This design was run with a modified .lib file in place of the original IHP SG13G2 PDK's. Gate delays, capacitances and power were changed (see the excerpt below), so these are not the results of the original IHP SG13G2. The PDK's .lef, .gds and wire RC files are unchanged.

--- src/rtl/alert_sequencer.sv ---
// Buzzer tone sequencer: Morse pass-through while armed, source-coded beep bursts on mistakes,
// solid tone while detonating. Optional low-time chirp is built only when WARN_CHIRP_EN is defined.
//
//   state      | meaning
//   IDLE       | bomb not armed, buzzer silent
//   MOS        | armed, buzzer follows Morse audio (plus chirp when enabled)
//   BURST_ON   | tone on for the current beep of a mistake burst
//   BURST_OFF  | silence after a beep; next beep or back to MOS
//   DETONATE   | solid tone until the central FSM leaves DETONATING
module alert_sequencer #(
  parameter int N_SRC          = 5,
  parameter int BEEP_ON_TICKS  = 15,
  parameter int BEEP_OFF_TICKS = 10,
  parameter int CHIRP_PERIOD   = 100,
  parameter int TICK_W         = 8,
  localparam int SRC_W         = (N_SRC > 1) ? $clog2(N_SRC) : 1
) (
  input  logic             clk,
  input  logic             rst,
  input  logic             tick_10ms,
  input  logic             mos_code_signal,
  input  logic [2:0]       current_state,
  input  logic [N_SRC-1:0] mistake_i,
  input  logic             time_low_i,
  output logic             bebe_o,
  output logic [2:0]       alert_state_o,
  output logic [SRC_W-1:0] src_o,
  output logic [7:0]       mistake_cnt_o
);

  localparam logic [2:0] GAME_ACTIVATED  = 3'b010;
  localparam logic [2:0] GAME_DETONATING = 3'b011;

  localparam logic [TICK_W-1:0] ON_LAST  = TICK_W'(BEEP_ON_TICKS - 1);
  localparam logic [TICK_W-1:0] OFF_LAST = TICK_W'(BEEP_OFF_TICKS - 1);

  typedef enum logic [2:0] {
    IDLE      = 3'd0,
    MOS       = 3'd1,
    BURST_ON  = 3'd2,
    BURST_OFF = 3'd3,
    DETONATE  = 3'd4
  } state_t;

  state_t             state, state_n;
  logic               bebe_n;
  logic [SRC_W-1:0]   src_n;
  logic [SRC_W-1:0]   beeps_left, beeps_n;
  logic [TICK_W-1:0]  tick_cnt, tick_n;
  logic [7:0]         cnt_n, cnt_inc;
  logic [N_SRC-1:0]   mistake_q;
  logic [N_SRC-1:0]   rise;
  logic               any_rise;
  logic [SRC_W-1:0]   winner;

`ifdef WARN_CHIRP_EN
  localparam logic [TICK_W-1:0] CHIRP_LAST = TICK_W'(CHIRP_PERIOD - 1);
  logic [TICK_W-1:0]  chirp_cnt, chirp_n;
`else
  logic               time_low_unused;
  assign time_low_unused = time_low_i;
`endif

  assign rise     = mistake_i & ~mistake_q;
  assign any_rise = |rise;
  assign cnt_inc  = (mistake_cnt_o == 8'hFF) ? 8'hFF : mistake_cnt_o + 8'd1;

  // Lowest set index wins when several sources rise together.
  always_comb begin
    winner = '0;
    for (int i = N_SRC - 1; i >= 0; i--) begin
      if (rise[i]) winner = SRC_W'(i);
    end
  end

  always_ff @(posedge clk or posedge rst) begin
    if (rst) begin
      state         <= IDLE;
      bebe_o        <= 1'b0;
      src_o         <= '0;
      beeps_left    <= '0;
      tick_cnt      <= '0;
      mistake_cnt_o <= 8'd0;
      mistake_q     <= '0;
`ifdef WARN_CHIRP_EN
      chirp_cnt     <= '0;
`endif
    end else begin
      state         <= state_n;
      bebe_o        <= bebe_n;
      src_o         <= src_n;
      beeps_left    <= beeps_n;
      tick_cnt      <= tick_n;
      mistake_cnt_o <= cnt_n;
      mistake_q     <= mistake_i;
`ifdef WARN_CHIRP_EN
      chirp_cnt     <= chirp_n;
`endif
    end
  end

  always_comb begin
    state_n = state;
    bebe_n  = 1'b0;
    src_n   = src_o;
    beeps_n = beeps_left;
    tick_n  = tick_cnt;
    cnt_n   = mistake_cnt_o;
`ifdef WARN_CHIRP_EN
    chirp_n = '0;
`endif
    if (current_state == GAME_DETONATING) begin
      state_n = DETONATE;
      bebe_n  = 1'b1;
      beeps_n = '0;
      tick_n  = '0;
    end else if (current_state != GAME_ACTIVATED) begin
      state_n = IDLE;
      beeps_n = '0;
      tick_n  = '0;
    end else begin
      case (state)
        IDLE: state_n = MOS;
        MOS: begin
          bebe_n = mos_code_signal;
`ifdef WARN_CHIRP_EN
          if (time_low_i) begin
            bebe_n = mos_code_signal | (chirp_cnt == '0);
            if (tick_10ms)
              chirp_n = (chirp_cnt == CHIRP_LAST) ? '0 : chirp_cnt + TICK_W'(1);
            else
              chirp_n = chirp_cnt;
          end
`endif
        end
        BURST_ON: begin
          bebe_n = 1'b1;
          if (tick_10ms) begin
            if (tick_cnt == ON_LAST) begin
              state_n = BURST_OFF;
              tick_n  = '0;
            end else begin
              tick_n = tick_cnt + TICK_W'(1);
            end
          end
        end
        BURST_OFF: begin
          if (tick_10ms) begin
            if (tick_cnt == OFF_LAST) begin
              tick_n = '0;
              if (beeps_left == '0) begin
                state_n = MOS;
              end else begin
                beeps_n = beeps_left - SRC_W'(1);
                state_n = BURST_ON;
              end
            end else begin
              tick_n = tick_cnt + TICK_W'(1);
            end
          end
        end
        DETONATE: begin
          state_n = IDLE;
          beeps_n = '0;
          tick_n  = '0;
        end
        default: state_n = IDLE;
      endcase

      // A new mistake (re)starts a burst from any armed state; the newest event wins.
      if (any_rise && (state == MOS || state == BURST_ON || state == BURST_OFF)) begin
        state_n = BURST_ON;
        src_n   = winner;
        beeps_n = winner;
        tick_n  = '0;
        cnt_n   = cnt_inc;
      end
    end
  end

  assign alert_state_o = state;

endmodule

--- config.mk ---
export PLATFORM = ihp-sg13g2
export DESIGN_NAME = alert_sequencer
export DESIGN_NICKNAME = d
export VERILOG_FILES = /design/src/rtl/alert_sequencer.sv
export SDC_FILE = /design/constraint.sdc
export NUM_CORES = 1
export LEC_CHECK = 0
export BUFFER_PORTS_ARGS = -buffer_cell sg13g2_buf_1
export CORE_UTILIZATION = 51
export DETAILED_ROUTE_END_ITERATION = 6
export LIB_FILES = /design/modified/sg13g2_stdcell_typ_1p20V_25C.lib
export PLACE_DENSITY = 0.8
export SETUP_SLACK_MARGIN = 0.2
export SYNTH_ARGS = -nofsm -noshare
export SYNTH_HDL_FRONTEND = slang
export SYNTH_SLANG_ARGS = --single-unit
export TNS_END_PERCENT = 30
--- constraint.sdc ---
create_clock -name clk -period 1.6 [get_ports clk]
set_input_delay 0.32 -clock clk [delete_from_list [all_inputs] [get_ports clk]]
set_output_delay 0.32 -clock clk [all_outputs]
set_load 0.005 [all_outputs]
--- ihp-sg13g2_excerpts/config.mk ---
# Some lines of ihp-sg13g2/config.mk
# A value set with ?= is a default, which the design's own settings replace.
export DONT_USE_CELLS += \
sg13g2_lgcp_1 \
sg13g2_sighold \
sg13g2_slgcp_1 \
sg13g2_dfrbp_2
export CORE_MARGIN ?= 17.5
export PLACE_DENSITY ?= 0.65
export MIN_ROUTING_LAYER    ?= Metal2
export MAX_ROUTING_LAYER    ?= Metal5
--- ihp-sg13g2_excerpts/tech.lef ---
# Some lines of ihp-sg13g2/lef/sg13g2_tech.lef
LAYER Metal2
  TYPE ROUTING ;
  DIRECTION VERTICAL ;
  PITCH 0.48 ;
  WIDTH 0.20 ;
END Metal2
LAYER Metal3
  TYPE ROUTING ;
  DIRECTION HORIZONTAL ;
  PITCH 0.42 ;
  WIDTH 0.20 ;
END Metal3
LAYER Metal4
  TYPE ROUTING ;
  DIRECTION VERTICAL ;
  PITCH 0.48 ;
  WIDTH 0.20 ;
END Metal4
LAYER Metal5
  TYPE ROUTING ;
  DIRECTION HORIZONTAL ;
  PITCH 0.42 ;
  WIDTH 0.20 ;
END Metal5
# Some lines of ihp-sg13g2/lef/sg13g2_stdcell.lef
SITE CoreSite
  CLASS CORE ;
  SIZE 0.48 BY 3.78 ;
END CoreSite
--- ihp-sg13g2_excerpts/setRC.tcl ---
# Some lines of ihp-sg13g2/setRC.tcl
# Resistance in kohm and capacitance in pF, per um of wire. Final timing uses extracted values instead.
set_layer_rc -layer Metal2 -resistance 2.53519E-03 -capacitance 1.69121E-04
set_layer_rc -layer Metal3 -resistance 1.54329E-03 -capacitance 1.82832E-04
set_layer_rc -layer Metal4 -resistance 6.31424E-04 -capacitance 1.66454E-04
set_layer_rc -layer Metal5 -resistance 6.84051E-04 -capacitance 8.57431E-05
set_wire_rc -signal -resistance 2.07259E-03 -capacitance 1.73072E-04
set_wire_rc -clock -resistance 2.48603E-03 -capacitance 1.44812E-04
--- ihp-sg13g2_excerpts/modified/cells.lib ---
/* Modified .lib (not the original IHP SG13G2 values) */
/* Excerpt of the modified library that the flow read. It holds, for a selection of cell families,
   the type with the most total area after synthesis of the first run. It also covers part of the
   worst setup path after layout of the first run. Some of that path's arcs have their delay table,
   with only the index points near the path's slews and loads. Of an arc's conditions, only those
   that set its delay on the path are kept. The other tables are samples, cut to their first index
   points. Everything else is left out. */
/* /design/modified/sg13g2_stdcell_typ_1p20V_25C.lib (modified) */
library (sg13g2_stdcell_typ_1p20V_25C) {
  delay_model : table_lookup;
  capacitive_load_unit (1,pf);
  leakage_power_unit : "1pW";
  time_unit : "1ns";
  voltage_unit : "1V";
  nom_voltage : 1.2;
  power_lut_template (POWER_7x7ds1) {
    variable_1 : input_transition_time;
    variable_2 : total_output_net_capacitance;
  }
  lu_table_template (TIMING_DELAY_7x7ds1) {
    variable_1 : input_net_transition;
    variable_2 : total_output_net_capacitance;
  }
  power_lut_template (passive_POWER_7x1ds1) {
    variable_1 : input_transition_time;
  }
  cell (sg13g2_a21oi_1) {
    area : 9.072;
    cell_leakage_power : 120.201;
    pin (Y) {
      direction : "output";
      function : "!((A1*A2)+B1)";
      max_capacitance : 0.3;
      internal_power () {
        related_pin : "B1";
        rise_power (POWER_7x7ds1) {
          index_1 ("0.0186, 0.0966, 0.174");
          index_2 ("0.001, 0.0234, 0.039");
          values ( \
            "0.00244731, 0.00293559, 0.00289055", \
            "0.00238244, 0.00266401, 0.00271643", \
            "0.00255049, 0.00258047, 0.00264541" \
          );
        }
      }
    }
    pin (A1) {
      direction : "input";
      capacitance : 0.00424963;
    }
    pin (A2) {
      direction : "input";
      capacitance : 0.00429978;
    }
    pin (B1) {
      direction : "input";
      capacitance : 0.00405839;
    }
  }
  cell (sg13g2_a22oi_1) {
    area : 10.8486;
    pin (Y) {
      direction : "output";
      function : "!((A1*A2)+(B1*B2))";
      max_capacitance : 0.3;
      timing () {
        related_pin : "A1";
        timing_sense : negative_unate;
        timing_type : combinational;
        when : "(A2 * B1)";
        cell_rise (TIMING_DELAY_7x7ds1) {
          index_1 ("0.0186, 0.0966");
          index_2 ("0.001, 0.0234");
          values ( \
            "0.0730017, 0.250493", \
            "0.110738, 0.295456" \
          );
        }
      }
    }
    pin (A1) {
      direction : "input";
      capacitance : 0.00437609;
    }
    pin (A2) {
      direction : "input";
      capacitance : 0.00436492;
    }
    pin (B1) {
      direction : "input";
      capacitance : 0.0042834;
    }
    pin (B2) {
      direction : "input";
      capacitance : 0.0042517;
    }
  }
  cell (sg13g2_and4_1) {
    area : 14.5152;
    cell_leakage_power : 252.169;
    pin (X) {
      direction : "output";
      function : "(A*B*C*D)";
      max_capacitance : 0.3;
      timing () {
        related_pin : "A";
        timing_sense : positive_unate;
        timing_type : combinational;
        cell_rise (TIMING_DELAY_7x7ds1) {
          index_1 ("0.0186, 0.0966");
          index_2 ("0.001, 0.0234");
          values ( \
            "0.112645, 0.194683", \
            "0.142421, 0.225139" \
          );
        }
      }
    }
    pin (A) {
      direction : "input";
      capacitance : 0.00239347;
    }
    pin (B) {
      direction : "input";
      capacitance : 0.00252075;
    }
    pin (C) {
      direction : "input";
      capacitance : 0.0025161;
    }
    pin (D) {
      direction : "input";
      capacitance : 0.00252414;
    }
  }
  cell (sg13g2_buf_1) {
    area : 7.2576;
    cell_leakage_power : 173.198;
    pin (X) {
      direction : "output";
      function : "A";
      max_capacitance : 0.3;
      timing () {
        related_pin : "A";
        timing_sense : positive_unate;
        timing_type : combinational;
        cell_fall (TIMING_DELAY_7x7ds1) {
          index_1 ("0.0186, 0.0966");
          index_2 ("0.001, 0.0234");
          values ( \
            "0.063238, 0.129469", \
            "0.102578, 0.170563" \
          );
        }
      }
    }
    pin (A) {
      direction : "input";
      capacitance : 0.00296504;
    }
  }
  cell (sg13g2_buf_2) {
    area : 9.072;
    pin (X) {
      direction : "output";
      function : "A";
      max_capacitance : 0.6;
      timing () {
        related_pin : "A";
        timing_sense : positive_unate;
        timing_type : combinational;
        cell_fall (TIMING_DELAY_7x7ds1) {
          index_1 ("0.0966, 0.174");
          index_2 ("0.001, 0.0468");
          values ( \
            "0.116794, 0.192179", \
            "0.145418, 0.223088" \
          );
        }
      }
    }
    pin (A) {
      direction : "input";
      capacitance : 0.00343123;
    }
  }
  cell (sg13g2_dfrbpq_1) {
    area : 48.9888;
    cell_leakage_power : 643.25;
    pin (Q) {
      direction : "output";
      function : "IQ";
      max_capacitance : 0.3;
      timing () {
        related_pin : "CLK";
        timing_sense : non_unate;
        timing_type : rising_edge;
        cell_rise (TIMING_DELAY_7x7ds1) {
          index_1 ("0.0186, 0.0966, 0.174");
          index_2 ("0.001, 0.0234, 0.039");
          values ( \
            "0.157875, 0.223772, 0.267521", \
            "0.195822, 0.262299, 0.306165", \
            "0.221748, 0.288102, 0.331958" \
          );
        }
      }
    }
    pin (CLK) {
      direction : "input";
      capacitance : 0.00293586;
      internal_power () {
        rise_power (passive_POWER_7x1ds1) {
          index_1 ("0.0186, 0.0966, 0.174");
          values ( \
            "0.0130352, 0.0125794, 0.0126105" \
          );
        }
      }
    }
    pin (D) {
      direction : "input";
      capacitance : 0.0015048;
    }
    pin (RESET_B) {
      direction : "input";
      capacitance : 0.00539186;
    }
    ff (IQ,IQN) {
      clear : "RESET_B'";
      clocked_on : "CLK";
      next_state : "D";
    }
  }
  cell (sg13g2_inv_1) {
    area : 5.4432;
    cell_leakage_power : 52.9227;
    pin (Y) {
      direction : "output";
      function : "!(A)";
      max_capacitance : 0.3;
      timing () {
        related_pin : "A";
        timing_sense : negative_unate;
        timing_type : combinational;
        cell_rise (TIMING_DELAY_7x7ds1) {
          index_1 ("0.0186, 0.0966, 0.174");
          index_2 ("0.001, 0.0234, 0.039");
          values ( \
            "0.0228268, 0.0942356, 0.142232", \
            "0.0442151, 0.141391, 0.1913", \
            "0.0548998, 0.178743, 0.234473" \
          );
        }
      }
    }
    pin (A) {
      direction : "input";
      capacitance : 0.0030395;
    }
  }
  cell (sg13g2_mux2_1) {
    area : 18.144;
    cell_leakage_power : 221.705;
    pin (X) {
      direction : "output";
      function : "(!S*A0)+(S*A1)";
      max_capacitance : 0.3;
      timing () {
        related_pin : "A0";
        timing_sense : positive_unate;
        timing_type : combinational;
        cell_rise (TIMING_DELAY_7x7ds1) {
          index_1 ("0.0186, 0.0966");
          index_2 ("0.001, 0.0234, 0.039");
          values ( \
            "0.0730967, 0.138437, 0.179507", \
            "0.105955, 0.171603, 0.212762" \
          );
        }
      }
    }
    pin (A0) {
      direction : "input";
      capacitance : 0.00342008;
    }
    pin (A1) {
      direction : "input";
      capacitance : 0.00354807;
    }
    pin (S) {
      direction : "input";
      capacitance : 0.00621188;
    }
  }
  cell (sg13g2_nand2_1) {
    area : 7.2576;
    cell_leakage_power : 78.8082;
    pin (Y) {
      direction : "output";
      function : "!(A*B)";
      max_capacitance : 0.3;
    }
    pin (A) {
      direction : "input";
      capacitance : 0.00320338;
    }
    pin (B) {
      direction : "input";
      capacitance : 0.00330571;
    }
  }
  cell (sg13g2_nand2b_2) {
    area : 14.5152;
    pin (Y) {
      direction : "output";
      function : "!(!A_N*B)";
      max_capacitance : 0.6;
      timing () {
        related_pin : "A_N";
        timing_sense : positive_unate;
        timing_type : combinational;
        cell_fall (TIMING_DELAY_7x7ds1) {
          index_1 ("0.0186, 0.0966, 0.174");
          index_2 ("0.001, 0.0468");
          values ( \
            "0.12632, 0.28235", \
            "0.18358, 0.339946", \
            "0.222809, 0.381099" \
          );
        }
      }
    }
    pin (A_N) {
      direction : "input";
      capacitance : 0.00244164;
    }
    pin (B) {
      direction : "input";
      capacitance : 0.00623338;
    }
  }
  cell (sg13g2_nor2_1) {
    area : 7.2576;
    cell_leakage_power : 114.434;
    pin (Y) {
      direction : "output";
      function : "!(A+B)";
      max_capacitance : 0.3;
      internal_power () {
        related_pin : "B";
        rise_power (POWER_7x7ds1) {
          index_1 ("0.0186, 0.0966");
          index_2 ("0.001, 0.0234");
          values ( \
            "0.00240467, 0.00285444", \
            "0.00231487, 0.00258177" \
          );
        }
      }
    }
    pin (A) {
      direction : "input";
      capacitance : 0.00340556;
    }
    pin (B) {
      direction : "input";
      capacitance : 0.00326935;
    }
  }
  cell (sg13g2_nor4_2) {
    area : 21.7728;
    pin (Y) {
      direction : "output";
      function : "!(A+B+C+D)";
      max_capacitance : 0.6;
      timing () {
        related_pin : "C";
        timing_sense : negative_unate;
        timing_type : combinational;
        cell_rise (TIMING_DELAY_7x7ds1) {
          index_1 ("0.0186, 0.0966");
          index_2 ("0.001, 0.0468");
          values ( \
            "0.126256, 0.505778", \
            "0.158928, 0.541828" \
          );
        }
      }
    }
    pin (A) {
      direction : "input";
      capacitance : 0.00644995;
    }
    pin (B) {
      direction : "input";
      capacitance : 0.00640322;
    }
    pin (C) {
      direction : "input";
      capacitance : 0.00635271;
    }
    pin (D) {
      direction : "input";
      capacitance : 0.00619805;
    }
  }
  cell (sg13g2_o21ai_1) {
    area : 9.072;
    cell_leakage_power : 122.841;
    pin (Y) {
      direction : "output";
      function : "!((A1+A2)*B1)";
      max_capacitance : 0.3;
      timing () {
        related_pin : "B1";
        timing_sense : negative_unate;
        timing_type : combinational;
        when : "(!A1 * A2)";
        cell_fall (TIMING_DELAY_7x7ds1) {
          index_1 ("0.174, 0.3294");
          index_2 ("0.001, 0.0234, 0.039");
          values ( \
            "0.0997704, 0.317853, 0.429302", \
            "0.122366, 0.40113, 0.53164" \
          );
        }
      }
    }
    pin (A1) {
      direction : "input";
      capacitance : 0.00401214;
    }
    pin (A2) {
      direction : "input";
      capacitance : 0.00397531;
    }
    pin (B1) {
      direction : "input";
      capacitance : 0.00381946;
    }
  }
  cell (sg13g2_or3_1) {
    area : 12.7008;
    cell_leakage_power : 174.35;
    pin (X) {
      direction : "output";
      function : "(A+B+C)";
      max_capacitance : 0.3;
      timing () {
        related_pin : "B";
        timing_sense : positive_unate;
        timing_type : combinational;
        cell_fall (TIMING_DELAY_7x7ds1) {
          index_1 ("0.174, 0.3294, 0.6408");
          index_2 ("0.001, 0.0234");
          values ( \
            "0.225005, 0.322588", \
            "0.265615, 0.367424", \
            "0.321673, 0.432095" \
          );
        }
      }
    }
    pin (A) {
      direction : "input";
      capacitance : 0.00342438;
    }
    pin (B) {
      direction : "input";
      capacitance : 0.00333647;
    }
    pin (C) {
      direction : "input";
      capacitance : 0.00317207;
    }
  }
  cell (sg13g2_xnor2_1) {
    area : 14.5152;
    cell_leakage_power : 245.406;
    pin (Y) {
      direction : "output";
      function : "!(A^B)";
      max_capacitance : 0.3;
      timing () {
        related_pin : "A";
        timing_sense : non_unate;
        timing_type : combinational;
        cell_rise (TIMING_DELAY_7x7ds1) {
          index_1 ("0.0186, 0.0966, 0.174");
          index_2 ("0.001, 0.0234");
          values ( \
            "0.055484, 0.190143", \
            "0.0835766, 0.222955", \
            "0.101028, 0.251294" \
          );
        }
      }
    }
    pin (A) {
      direction : "input";
      capacitance : 0.00556557;
    }
    pin (B) {
      direction : "input";
      capacitance : 0.00503743;
    }
  }
}
The following results are with the modified .lib, not the original.
-- Use of the excerpt's cells after synthesis of the first run
- cells by type (library cell ; count ; area (um^2)):
    dfrbpq_1 ; 31 ; 1518.7
    a21oi_1 ; 14 ; 127.0
    nor2_1 ; 17 ; 123.4
    o21ai_1 ; 10 ; 90.7
    nand2_1 ; 12 ; 87.1
    mux2_1 ; 4 ; 72.6
    inv_1 ; 13 ; 70.8
    and4_1 ; 4 ; 58.1
    nor4_2 ; 2 ; 43.5
    or3_1 ; 3 ; 38.1
    a22oi_1 ; 3 ; 32.5
    xnor2_1 ; 2 ; 29.0
    buf_1 ; 2 ; 14.5
    nand2b_2 ; 1 ; 14.5
    types not in the excerpt (16) ; 62 ; 669.5
    all cells ; 180 ; 2990.0

-- Worst setup path after layout of the first run, arc by arc
Loads are pin plus wire capacitance. Wire resistance can move a delay away from a plain table lookup.
- path type: input port to flip-flop
- arrival at the input port: 0.3200 ns
- arcs (library cell ; pins ; transitions ; wire delay to the input (ns) ; slew at the input (ns) ; load capacitance (pF) ; arc delay (ns)):
    buf_1 ; A to X ; fall to fall ; 0.0001 ; 0.0001 ; 0.0030 ; 0.0598
    nand2b_2 ; A_N to Y ; fall to fall ; 0.0000 ; 0.0228 ; 0.0226 ; 0.2029
    buf_2 ; A to X ; fall to fall ; 0.0003 ; 0.1216 ; 0.0122 ; 0.1447
    nor4_2 ; C to Y ; fall to rise ; 0.0003 ; 0.0410 ; 0.0210 ; 0.3020
    o21ai_1 ; B1 to Y ; rise to fall ; 0.0005 ; 0.3200 ; 0.0137 ; 0.2767
    or3_1 ; B to X ; fall to fall ; 0.0003 ; 0.2279 ; 0.0130 ; 0.2919
    a22oi_1 ; A1 to Y ; fall to rise ; 0.0002 ; 0.0843 ; 0.0041 ; 0.1302
- data arrival time: 1.7299 ns
- data required time: 1.7519 ns
- setup slack: 0.0220 ns

The following results are with the modified .lib, not the original.
==> results of run 1 <==
==> power groups by stage <==
stage                     Sequential, mW  Combinational [mW]  Clock, mW
after floorplan                     1.32              0.0646          0
after global placement              1.32               0.115          0
after detailed placement            1.32               0.122          0
after CTS                           1.31               0.130      0.419
after global routing                1.31               0.157      0.451
final                               1.31               0.141      0.414
==> final cells by class <==
type | count | area (um^2) | share of cell area (%)
Clock inverter | 1 | 5.44 | 0.141
Inverter | 13 | 72.6 | 1.88
Timing Repair Buffer | 82 | 648 | 16.8
Clock buffer | 9 | 131 | 3.39
Sequential cell | 31 | 1530 | 39.6
Multi-Input combinational cell | 133 | 1470 | 38.2
==> cell usage in the layout (no fill, tap or decap), types with 3 or more instances in the layout <==
cell             count
sg13g2_a21o_1        6
sg13g2_a21oi_1      12
sg13g2_a21oi_2       3
sg13g2_a22oi_1       3
sg13g2_and2_1        3
sg13g2_and3_1        4
sg13g2_and4_1        3
sg13g2_buf_1        69
sg13g2_buf_2        11
sg13g2_buf_4         9
sg13g2_dfrbpq_1     26
sg13g2_dfrbpq_2      5
sg13g2_inv_1        13
sg13g2_mux2_1        4
sg13g2_nand2_1      11
sg13g2_nand2b_1      3
sg13g2_nand3_1       5
sg13g2_nand3b_1      3
sg13g2_nand4_1       5
sg13g2_nor2_1       15
sg13g2_nor2b_1       3
sg13g2_nor2b_2       4
sg13g2_nor3_1        5
sg13g2_nor4_1        3
sg13g2_nor4_2        6
sg13g2_o21ai_1      10
sg13g2_or2_1         4
sg13g2_or3_1         3
==> cell families (layout without fill, tap and decap cells) <==
| kind of cell | Yosys count | in the layout |
|---|---|---|
| and+or+nand+nor | 90 | 90 |
| AOI/OAI and AO/OA | 35 | 35 |
| DFF | 31 | 31 |
| buffers and inverters | 16 | 105 |
| xor gates and xnor gates | 4 | 4 |
| muxes | 4 | 4 |
==> state kept, by name (all words and copies together) (netlist names) <==
name / cells
alert_state_o: 3
bebe_o: 1
beeps_left: 3
mistake_cnt_o: 8
mistake_q: 5
src_o: 3
tick_cnt: 8
==> routing by layer <==
layer / up-vias / GRT usage [%]
Metal3: 120 / 9.28
Metal2: 778 / 21.3
Metal5: - / 0
Metal1: 846 / -
Metal4: 2 / 1.39
==> repair_timing <==
action                     in CTS  in global routing
hold buffers                    0                  0
setup endpoints to repair      23                 23
setup buffers                  18                  7
gates resized for setup        15                 16
pin swaps                      12                 15
==> path summary, 6_finish.rpt <==
kind | endpoint | start | slack (ns) | depth (start not counted)
worst max-delay path | beeps_left[0]$_DFFE_PP0P_ | current_state[2] | 0.02 | 7
worst min-delay path | mistake_q[3]$_DFF_PP0_ | mistake_i[3] | 0.13 | 1
worst max register to register | beeps_left[0]$_DFFE_PP0P_ | alert_state_o[2]$_DFFE_PP0P_ | 0.06 | 5
worst min register to register | src_o[0]$_DFFE_PP0P_ | src_o[0]$_DFFE_PP0P_ | 0.36 | 2
max in group asynchronous | bebe_o$_DFF_PP0_ | rst | 0.82 | 3
min in group asynchronous | tick_cnt[6]$_DFFE_PP0P_ | rst | 0.39 | 2
==> results by group, run 1 <==
Final layout
  – Layout Utilization: 70.8%
  – Growth of design area from synthesis to finish: 29.0%
  – Share of cells above drive strength 1: 18.2%
  – Final cell count without fillers: 269
  – Non-Filler Cell Area, Final: 3860 um^2
  – Layout filler cell count: 251
  – Antenna cell count: 0
  – NumNets Final: 283

STA
  – Max-fanout violation count: 0
  – Maximum frequency from static timing analysis: 634 MHz
  – Min Clock Period, post-route: 1.58 ns
  – Total of endpoints with negative setup slack in the final report: 0
  – Post-route fraction of the period consumed by the critical path: 98.6%
  – Setup skew after layout: 0.00741 ns
  – Relative slew slack: 87.1%
  – Final WS setup: 0.0220 ns
  – Setup_tns: 0 ns
  – Unrepaired setup endpoints after global routing: true
  – Fin. Hold Viols: 0
  – Transition at the pin with the smallest max-transition slack: 0.323 ns
  – Hold WS: 0.134 ns
  – Final number of max-transition violations: 0

Floorplanning
  – Initial Utilization: 54.9%
  – Num rows: 19
  – Height of the die: 112 um
  – Tap Cells: 0
  – Die Area: 12400 um^2
  – DIE WIDTH: 112 um
  – Core area: 5450 um^2
  – Number of top-level pins: 28

Yosys
  – Dominant cell by count in the synthesized netlist: sg13g2_dfrbpq_1
  – Synthesized-area fraction occupied by xor and xnor cells: 1.94%
  – YS warnings: 1
  – Unique cell type count in the Yosys netlist: 30
  – Post-synthesis cell type with the largest combined area: sg13g2_dfrbpq_1
  – Synthesized area: 2990 um^2
  – Share of the synthesized area in the top cell type: 50.8%
  – Synthesized-area fraction occupied by ao, oa, aoi and oai cells: 11.9%
  – Cells after synthesis: 180
  – Main combinational cell family by area after synthesis: simple AND/OR/NAND/NOR gates
  – Average cell area after synthesis: 16.6 um^2
  – Area fraction in and, or, nand and nor cells after synthesis: 29.6%
  – Leading cell types by count after synthesis: 31 x sg13g2_dfrbpq_1, 17 x sg13g2_nor2_1, 14 x sg13g2_a21oi_1, 13 x sg13g2_inv_1, 12 x sg13g2_nand2_1
  – Dominant synthesized flop cell: sg13g2_dfrbpq_1
  – Synth area leaders: sg13g2_dfrbpq_1 51%, sg13g2_a21oi_1 4.2%, sg13g2_nor2_1 4.1%
  – Nets in the synthesized netlist: 193
  – Portion of the post-synthesis area used by sequential elements: 50.8%
  – Synthesis-stage register bit count: 31
  – Fraction of synthesized area in multiplexers: 2.43%

Clock tree
  – Clock tree from TritonCTS: done
  – Number of clock buffers inserted by TritonCTS: 9
  – Number of sinks on the clock net: 31
  – Clock transition at path regs: 0.05 ns
  – Maximum level of the CTS H-tree: 3
  – CTS root buf: sg13g2_buf_4
  – Clock latency at the later pin of the worst-skew pair: 0.29 ns
  – CTS Buffer Depth: 2

Detailed routing
  – Routed length on Metal4: 808 um
  – Final routed wire length divided by cell count: 25.1 um
  – Residual DRC: 0
  – Detail-routed via count per cell: 6.49
  – Final WL: 6760 um
  – Vias: 1746
  – Metal3 WL post-DR: 2300 um
  – Count of antenna-violating nets left after detailed routing: 0
  – Uppermost layer routed: Metal5
  – Wire length the detailed router placed on Metal2: 3640 um
  – DRC violation total after the first TritonRoute iteration: 212
  – Drt first pass iters: 4

Placed design
  – Post-placement cell count: 234
  – Detailed Place HPWL: 4600 um
  – Pre-CTS worst setup slack: -0.258 ns
  – Gpl congestion: 0.472
  – Port Buffer Count: 26
  – Area post-placement: 3390 um^2

Critical path
  – Crit path DAT: 1.73 ns
  – Slowest stage delay, CP: 0.30 ns
  – Crit path max-delay cell type: sg13g2_nor4_2
  – Worst Setup Start Kind: input pin
  – Crit path kind: in2reg
  – Critical Path RT: 1.75 ns
  – Number of buffer and inverter instances along the worst setup path: 2
  – Top delay family on crit path: simple AND/OR/NAND/NOR gates
  – Kind of end point of the critical path: register
  – Cell chain of the critical path: buf_1 > nand2b_2 > buf_2 > nor4_2 > o21ai_1 > or3_1 > a22oi_1
  – Largest driver fanout on the critical path: 5

Power and ir drop
  – Switching part of the total: 16.4%
  – Maximum VDD drop: 11300 uV
  – PnR Total Power: 1.86 mW
  – Leak Pwr: 175 nW
  – Part of the power in registers: 70.2%
  – Internal: 1.56 mW
  – Net Sw Power: 0.305 mW
  – Power density over the cells: 483 nW/um^2
  – Gate power share: 7.6%
  – Clock power share: 22.2%

GRT
  – Global-route wire length before repair: 10300 um
  – Vias in the first global route: 1727
  – GRT Overall Usage: 7.55%
  – Global route overflow: 0
  – Antenna violations before repair: 0
  – Largest net degree at the start of global routing: 9

Run status
  – Run status: completed

Min path
  – Class of the tightest hold or removal check: in2reg

Run
  – Count of maximum capacitance violations: 0
(Power assumes the default switching activity.)
==> run 2: changes to the inputs <==
- CORE_UTILIZATION: 51 -> 52
- CTS_BUF_LIST: unset -> sg13g2_buf_4 sg13g2_buf_8
- PLACE_DENSITY: 0.8 -> 0.82
The following results are with the modified .lib, not the original.
==> run 2 against run 1 <==
Against the previous run: flip-flop and latch count is the same; utilization grew 0.42 points; clock skew is essentially flat; non-clock buffer count shrank 4; first-iteration DRC count shrank 46%; setup slack gained 0.11 ns; count of clock-buffer cells in the layout is the same; sequential share of layout area grew 0.16 points; critical path type unchanged; critical endpoint is now beeps_left[1]$_DFFE_PP0P_.
==> results by group, run 2 (same netlist as run 1, synthesis figures left out) <==
Placed design
  – Detailed Place HPWL: 4050 um (-12%)
  – Area post-placement: 3440 um^2 (+1.5%)
  – Pre-CTS worst setup slack: -0.307 ns (-0.0493 ns)
  – Gpl congestion: 0.474 (+0.44%)
  – Port Buffer Count: 26 (unchanged)

Critical path
  – Largest driver fanout on the critical path: 6 (+1)
  – Worst Setup Start Kind: input pin
  – Cell chain of the critical path: buf_1 > nand2b_2 > buf_1 > nor4_2 > nand3_1 > and2_1 > nor4_2
  – Critical Path RT: 1.74 ns (about the same)
  – Crit path kind: in2reg
  – Slowest stage delay, CP: 0.27 ns (-0.03 ns)
  – Top delay family on crit path: simple AND/OR/NAND/NOR gates
  – Number of buffer and inverter instances along the worst setup path: 2 (unchanged)
  – Crit path DAT: 1.61 ns (-0.12 ns)
  – Crit path max-delay cell type: sg13g2_nand3_1
  – Kind of end point of the critical path: register

Run status
  – Run status: completed

Clock tree
  – CTS Buffer Depth: 2 (unchanged)
  – Clock latency at the later pin of the worst-skew pair: 0.29 ns (about the same)
  – CTS root buf: sg13g2_buf_4
  – Number of clock buffers inserted by TritonCTS: 9 (unchanged)
  – Hold_buf cts: 0 (unchanged)
  – Clock transition at path regs: 0.05 ns (about the same)
  – Number of sinks on the clock net: 31 (unchanged)
  – Clock tree from TritonCTS: done
  – Maximum level of the CTS H-tree: 3 (unchanged)

Detailed routing
  – Final WL: 5580 um (-17%)
  – Vias: 1577 (-9.7%)
  – Count of antenna-violating nets left after detailed routing: 0 (unchanged)
  – DRC violation total after the first TritonRoute iteration: 114 (-46%)
  – Detail-routed via count per cell: 5.95 (-8.3%)
  – Drt first pass iters: 4 (unchanged)
  – Final routed wire length divided by cell count: 21.1 um (-16%)
  – Residual DRC: 0 (unchanged)

STA
  – Max-fanout violation count: 0 (unchanged)
  – Post-route fraction of the period consumed by the critical path: 91.9% (-6.7 points)
  – Final number of max-transition violations: 0 (unchanged)
  – Min Clock Period, post-route: 1.47 ns (-0.107 ns)
  – Setup skew after layout: 0.00699 ns (-0.000418 ns)
  – Fin. Hold Viols: 0 (unchanged)
  – Transition at the pin with the smallest max-transition slack: 0.390 ns (+0.0670 ns)
  – Maximum frequency from static timing analysis: 680 MHz (+7.3%)
  – Total of endpoints with negative setup slack in the final report: 0 (unchanged)
  – Final WS setup: 0.129 ns (+0.107 ns)
  – Relative slew slack: 84.4% (-2.7 points)
  – Unrepaired setup endpoints after global routing: true

Power and ir drop
  – Power density over the cells: 480 nW/um^2 (-0.64%)
  – Leak Pwr: 168 nW (-3.6%)
  – PnR Total Power: 1.85 mW (-0.69%)
  – Maximum VDD drop: 4320 uV (-62%)

GRT
  – Global route overflow: 0 (unchanged)
  – Antenna violations before repair: 0 (unchanged)
  – Largest net degree at the start of global routing: 9 (unchanged)
  – GRT Overall Usage: 6.67% (-0.88 points)
  – Vias in the first global route: 1478 (-14%)
  – Global-route wire length before repair: 8940 um (-14%)

Floorplanning
  – DIE WIDTH: 111 um (-0.66%)
  – Tap Cells: 0 (unchanged)
  – Initial Utilization: 55.2% (+0.35 points)
  – Core area: 5410 um^2 (-0.63%)
  – Die Area: 12300 um^2 (-1.3%)
  – Number of top-level pins: 28 (unchanged)
  – Num rows: 19 (unchanged)
  – Height of the die: 111 um (-0.66%)

Min path
  – Class of the tightest hold or removal check: in2reg

Final layout
  – Non-Filler Cell Area, Final: 3860 um^2 (about the same)
  – Growth of design area from synthesis to finish: 28.9% (about the same)
  – Antenna cell count: 0 (unchanged)
  – Biggest regs: mistake_cnt_o: 8 flops, tick_cnt: 8 flops, mistake_q: 5 flops
  – Most frequent cells in the layout: 72 x sg13g2_buf_1, 23 x sg13g2_dfrbpq_1, 14 x sg13g2_nor2_1
  – Most frequent standard cell in the layout excluding fill and tap cells: sg13g2_buf_1
  – NumNets Final: 279 (-1.4%)
  – Share of cells above drive strength 1: 18.9% (+0.65 points)

Run
  – Count of maximum capacitance violations: 0 (unchanged)
## run 2: cell types whose count changed in the layout (fill, tap and decap cells not counted)
cell	previous run	this run
sg13g2_a21oi_2	3	4
sg13g2_nor4_1	3	1
sg13g2_nor2_2	2	3
sg13g2_buf_2	11	4
sg13g2_nor2b_1	3	2
sg13g2_dfrbpq_2	5	8
sg13g2_nor4_2	6	8
sg13g2_buf_1	69	72
sg13g2_dfrbpq_1	26	23
sg13g2_a21oi_1	12	11
sg13g2_nor2_1	15	14
sg13g2_nor2b_2	4	5
## run 2: per-stage QoR
step / hold slack, ns / std cells / util (%) / setup TNS (ns)
final: 0.131 / 265 / 71.2 / 0
after detailed placement: 0.348 / 238 / 63.5 / -3.42
after global routing: 0.113 / 265 / 71.2 / 0
after CTS: 0.126 / 254 / 67.5 / 0
after global placement: 0.324 / 238 / 63.5 / -2.41
after floorplan: 0.315 / 180 / - / 0
## run 2: worst reg2reg max path, delay by kind of cell (launching register included)
kind	cells	stage delay, ns
buffers and inverters	2	0.27
DFF	1	0.23
AOI/OAI and AO/OA	2	0.35
and+or+nand+nor	2	0.46
## run 2: per-layer routing
metal / vias up / routed length [um] / track usage, % / part of all wire [%]
Metal2: 691 / 3200 / 18.5 / 57
Metal1: 841 / - / - / -
Metal5: - / 0 / 0 / 0
Metal3: 45 / 2130 / 9.13 / 38
Metal4: 0 / 256 / 0.314 / 4.6
## run 2: path summary, 6_finish.rpt
kind,endpoint,cells after the start,from,slack [ns]
max,beeps_left[1]$_DFFE_PP0P_,7,current_state[2],0.13
min,mistake_q[3]$_DFF_PP0_,1,mistake_i[3],0.13
max reg2reg,mistake_cnt_o[6]$_DFFE_PP0P_,6,alert_state_o[2]$_DFFE_PP0P_,0.15
min reg2reg,mistake_cnt_o[6]$_DFFE_PP0P_,2,mistake_cnt_o[6]$_DFFE_PP0P_,0.36
max in group asynchronous,tick_cnt[0]$_DFFE_PP0P_,3,rst,0.84
min in group asynchronous,mistake_cnt_o[0]$_DFFE_PP0P_,2,rst,0.40
## run 2: cell type report
class | count | area [um^2]
clock buffers | 9 | 131
repair buffers | 78 | 606
inverters | 13 | 72.6
multi-input cells | 133 | 1510
flip-flops and latches | 31 | 1530
fillers | 257 | 1560
clock inverters | 1 | 5.44
## run 2: repair_timing
| action | 4_1_cts | 5_1_grt |
|---|---|---|
| pin swaps | 6 | 16 |
| setup endpoints to repair | 21 | 24 |
| gates resized for setup | 8 | 23 |
| setup buffers | 6 | 11 |
| cloned | 0 | 0 |
## run 2: power breakdown
group / internal [mW] / switching, mW / total [mW]
Sequential: 1.28 / 0.0248 / 1.31
Combinational: 0.0605 / 0.0737 / 0.134
Clock: 0.214 / 0.194 / 0.408
==> run 3: changes to the inputs <==
- ABC_AREA: unset -> 1
- PLACE_DENSITY: 0.82 -> 0.81
The following results are with the modified .lib, not the original.
==> run 3 against run 2 <==
Against the previous run: worst hold slack better by 0.017 ns; sequential power about the same; fmax about the same; non-clock buffer count is 3 lower; critical path type is now reg2reg; largest power group unchanged.
==> results by group, run 3 <==
Yosys
  – Average cell area after synthesis: 15.4 um^2 (-7.1%)
  – Leading cell types by count after synthesis: 31 x sg13g2_dfrbpq_1, 27 x sg13g2_nand2_1, 25 x sg13g2_inv_1, 12 x sg13g2_nor2_1, 11 x sg13g2_nand3_1
  – Post-synthesis cell type with the largest combined area: sg13g2_dfrbpq_1
  – Cells after synthesis: 198 (+10%)
  – YS warnings: 1 (unchanged)
  – Synthesized area: 3060 um^2 (+2.2%)
  – Nets in the synthesized netlist: 211 (+9.3%)
  – Portion of the post-synthesis area used by sequential elements: 49.7% (-1.1 points)
  – Share of the synthesized area in the top cell type: 49.7% (-1.1 points)
  – Synth area leaders: sg13g2_dfrbpq_1 50%, sg13g2_nand2_1 6.4%, sg13g2_inv_1 4.5%
  – Dominant cell by count in the synthesized netlist: sg13g2_dfrbpq_1
  – Synthesis-stage register bit count: 31 (unchanged)
  – Dominant synthesized flop cell: sg13g2_dfrbpq_1
  – Unique cell type count in the Yosys netlist: 28 (-6.7%)

Floorplanning
  – Tap Cells: 0 (unchanged)
  – Core area: 5480 um^2 (+1.3%)
  – Height of the die: 112 um (+0.74%)
  – Num rows: 19 (unchanged)
  – Die Area: 12500 um^2 (+1.5%)
  – Number of top-level pins: 28 (unchanged)
  – Initial Utilization: 55.7% (+0.50 points)
  – DIE WIDTH: 112 um (+0.74%)

Final layout
  – Share of cells above drive strength 1: 33.0% (+14 points)
  – Most frequent cells in the layout: 67 x sg13g2_buf_1, 21 x sg13g2_nand2_2, 19 x sg13g2_dfrbpq_1
  – Growth of design area from synthesis to finish: 28.8%
  – NumNets Final: 296 (+6.1%)
  – Biggest regs: mistake_cnt_o: 8 flops, tick_cnt: 8 flops, mistake_q: 5 flops
  – Most frequent standard cell in the layout excluding fill and tap cells: sg13g2_buf_1
  – Final cell count without fillers: 282 (+6.4%)
  – Antenna cell count: 0 (unchanged)

Critical path
  – Most used cell along the critical path: sg13g2_nor2b_2
  – Cell chain of the critical path: inv_2 > nand2_2 > and2_2 > and3_2 > nor2b_2 > nor2b_2 > buf_1 > nand3_1 > a21oi_1
  – Crit path max-delay cell type: sg13g2_buf_1
  – Crit path DAT: 1.62 ns (about the same)
  – Top delay family on crit path: simple AND/OR/NAND/NOR gates
  – Slowest stage delay, CP: 0.21 ns (-0.06 ns)
  – Largest driver fanout on the critical path: 5 (-1)
  – Number of buffer and inverter instances along the worst setup path: 2 (unchanged)
  – Critical Path RT: 1.75 ns (about the same)
  – Worst Setup Start Kind: register
  – Crit path kind: reg2reg
  – Kind of end point of the critical path: register

Clock tree
  – CTS root buf: sg13g2_buf_4
  – Hold_buf cts: 0 (unchanged)
  – Clock tree from TritonCTS: done
  – Number of sinks on the clock net: 31 (unchanged)
  – Clock transition at path regs: 0.05 ns (about the same)
  – Number of clock buffers inserted by TritonCTS: 9 (unchanged)
  – Maximum level of the CTS H-tree: 3 (unchanged)
  – Clock latency at the later pin of the worst-skew pair: 0.28 ns (about the same)
  – CTS Buffer Depth: 2 (unchanged)

STA
  – Fin. Hold Viols: 0 (unchanged)
  – Total of endpoints with negative setup slack in the final report: 0 (unchanged)
  – Transition at the pin with the smallest max-transition slack: 0.353 ns (-0.0366 ns)
  – Post-route fraction of the period consumed by the critical path: 92.0% (about the same)
  – Hold WS: 0.148 ns (+0.0170 ns)
  – Setup skew after layout: 0.00465 ns (-0.00234 ns)
  – Relative slew slack: 85.9% (+1.5 points)
  – Final WS setup: 0.128 ns (-0.00130 ns)
  – Unrepaired setup endpoints after global routing: true
  – Maximum frequency from static timing analysis: 679 MHz (about the same)
  – Min Clock Period, post-route: 1.47 ns (+0.00130 ns)
  – Max-fanout violation count: 0 (unchanged)
  – Final number of max-transition violations: 0 (unchanged)

Power and ir drop
  – Power density over the cells: 482 nW/um^2 (+0.38%)
  – Maximum VDD drop: 3960 uV (-8.3%)
  – Leak Pwr: 174 nW (+3.7%)
  – PnR Total Power: 1.90 mW (+2.5%)

Placed design
  – Pre-CTS worst setup slack: -0.0473 ns (+0.260 ns)
  – Detailed Place HPWL: 3770 um (-7.0%)
  – Port Buffer Count: 26 (unchanged)
  – Post-placement cell count: 241 (+1.3%)
  – Gpl congestion: 0.459 (-3.2%)

Detailed routing
  – Residual DRC: 0 (unchanged)
  – Final WL: 5740 um (+2.8%)
  – Wire length the detailed router placed on Metal2: 3460 um (+8.4%)
  – Routed length on Metal4: 204 um (-20%)
  – Metal3 WL post-DR: 2070 um (-2.7%)
  – DRC violation total after the first TritonRoute iteration: 98 (-14%)
  – Count of antenna-violating nets left after detailed routing: 0 (unchanged)
  – Drt first pass iters: 4 (unchanged)
  – Vias: 1574 (-0.19%)
  – Detail-routed via count per cell: 5.58 (-6.2%)
  – Final routed wire length divided by cell count: 20.3 um (-3.4%)

Run status
  – Run status: completed

GRT
  – Largest net degree at the start of global routing: 9 (unchanged)
  – Vias in the first global route: 1482 (+0.27%)
  – Global route overflow: 0 (unchanged)
  – GRT Overall Usage: 6.12% (-0.55 points)
  – Global-route wire length before repair: 8560 um (-4.2%)
  – Antenna violations before repair: 0 (unchanged)

Min path
  – Class of the tightest hold or removal check: in2reg

Run
  – Count of maximum capacitance violations: 0 (unchanged)
[run 3: cell count changes after synthesis, moves of 6 or more]
cell,change
sg13g2_inv_1,+12
sg13g2_nor4_1,-7
sg13g2_nand3_1,+6
sg13g2_and2_1,+7
sg13g2_a21o_1,-6
sg13g2_nand2_1,+15
sg13g2_xnor2_1,+6
[run 3: stage by stage]
stage          setup TNS, ns  instance area, um^2  utilization [%]
2_1_floorplan              0                 3060                -
3_3_place_gp       -0.000552                 3380             61.7
3_5_place_dp          -0.141                 3380             61.7
4_1_cts                    0                 3620             66.1
5_1_grt                    0                 3940             71.8
6_report                   0                 3940             71.8
[run 3: kinds of logic after synthesis]
group | share of synthesized area (%)
AOI/OAI and AO/OA | 6.41
DFF | 49.7
buffers and inverters | 5.94
xor gates and xnor gates | 4.28
and+or+nand+nor | 30.7
muxes | 2.97
[run 3: timing repair]
action                     in CTS  in global routing
setup buffers                   5                 26
setup endpoints to repair      11                 22
gates resized for setup        21                 37
pin swaps                      10                 28
[run 3: metal layers]
metal | up-vias | global-route usage [%] | share of wire [%]
Metal1 | 830 | - | -
Metal2 | 700 | 16.8 | 60
Metal3 | 44 | 8.70 | 36
Metal4 | 0 | 0 | 3.6
Metal5 | - | 0 | 0
[run 3: area by class of cell]
| class | instances | area (um^2) |
|---|---|---|
| multi-input cells | 136 | 1490 |
| clock inverters | 1 | 5.44 |
| inverters | 30 | 198 |
| fillers | 243 | 1550 |
| clock buffers | 9 | 131 |
| flip-flops and latches | 31 | 1540 |
| repair buffers | 75 | 570 |
[run 3: path summary, 6_finish.rpt]
path / cells after the start / end / from / slack (ns)
max in group asynchronous: 4 / mistake_cnt_o[6]$_DFFE_PP0P_ / rst / 0.83
min reg2reg: 1 / tick_cnt[2]$_DFFE_PP0P_ / tick_cnt[2]$_DFFE_PP0P_ / 0.34
max reg2reg: 9 / tick_cnt[0]$_DFFE_PP0P_ / mistake_q[1]$_DFF_PP0_ / 0.13
min in group asynchronous: 2 / bebe_o$_DFF_PP0_ / rst / 0.30
max: 9 / tick_cnt[0]$_DFFE_PP0P_ / mistake_q[1]$_DFF_PP0_ / 0.13
min: 1 / mistake_q[4]$_DFF_PP0_ / mistake_i[4] / 0.15
[run 3: power breakdown]
group	internal (mW)	switching, mW
Sequential	1.30	0.0249
Combinational	0.0732	0.0868
Clock	0.215	0.193
Total	1.59	0.305
[run 3: worst reg2reg max path, stage by stage, from the launching register on]
cell             delay, ns
sg13g2_dfrbpq_1       0.19
sg13g2_inv_2          0.03
sg13g2_nand2_2        0.05
sg13g2_and2_2         0.12
sg13g2_and3_2         0.16
sg13g2_nor2b_2        0.07
sg13g2_nor2b_2        0.17
sg13g2_buf_1          0.21
sg13g2_nand3_1        0.18
sg13g2_a21oi_1        0.15
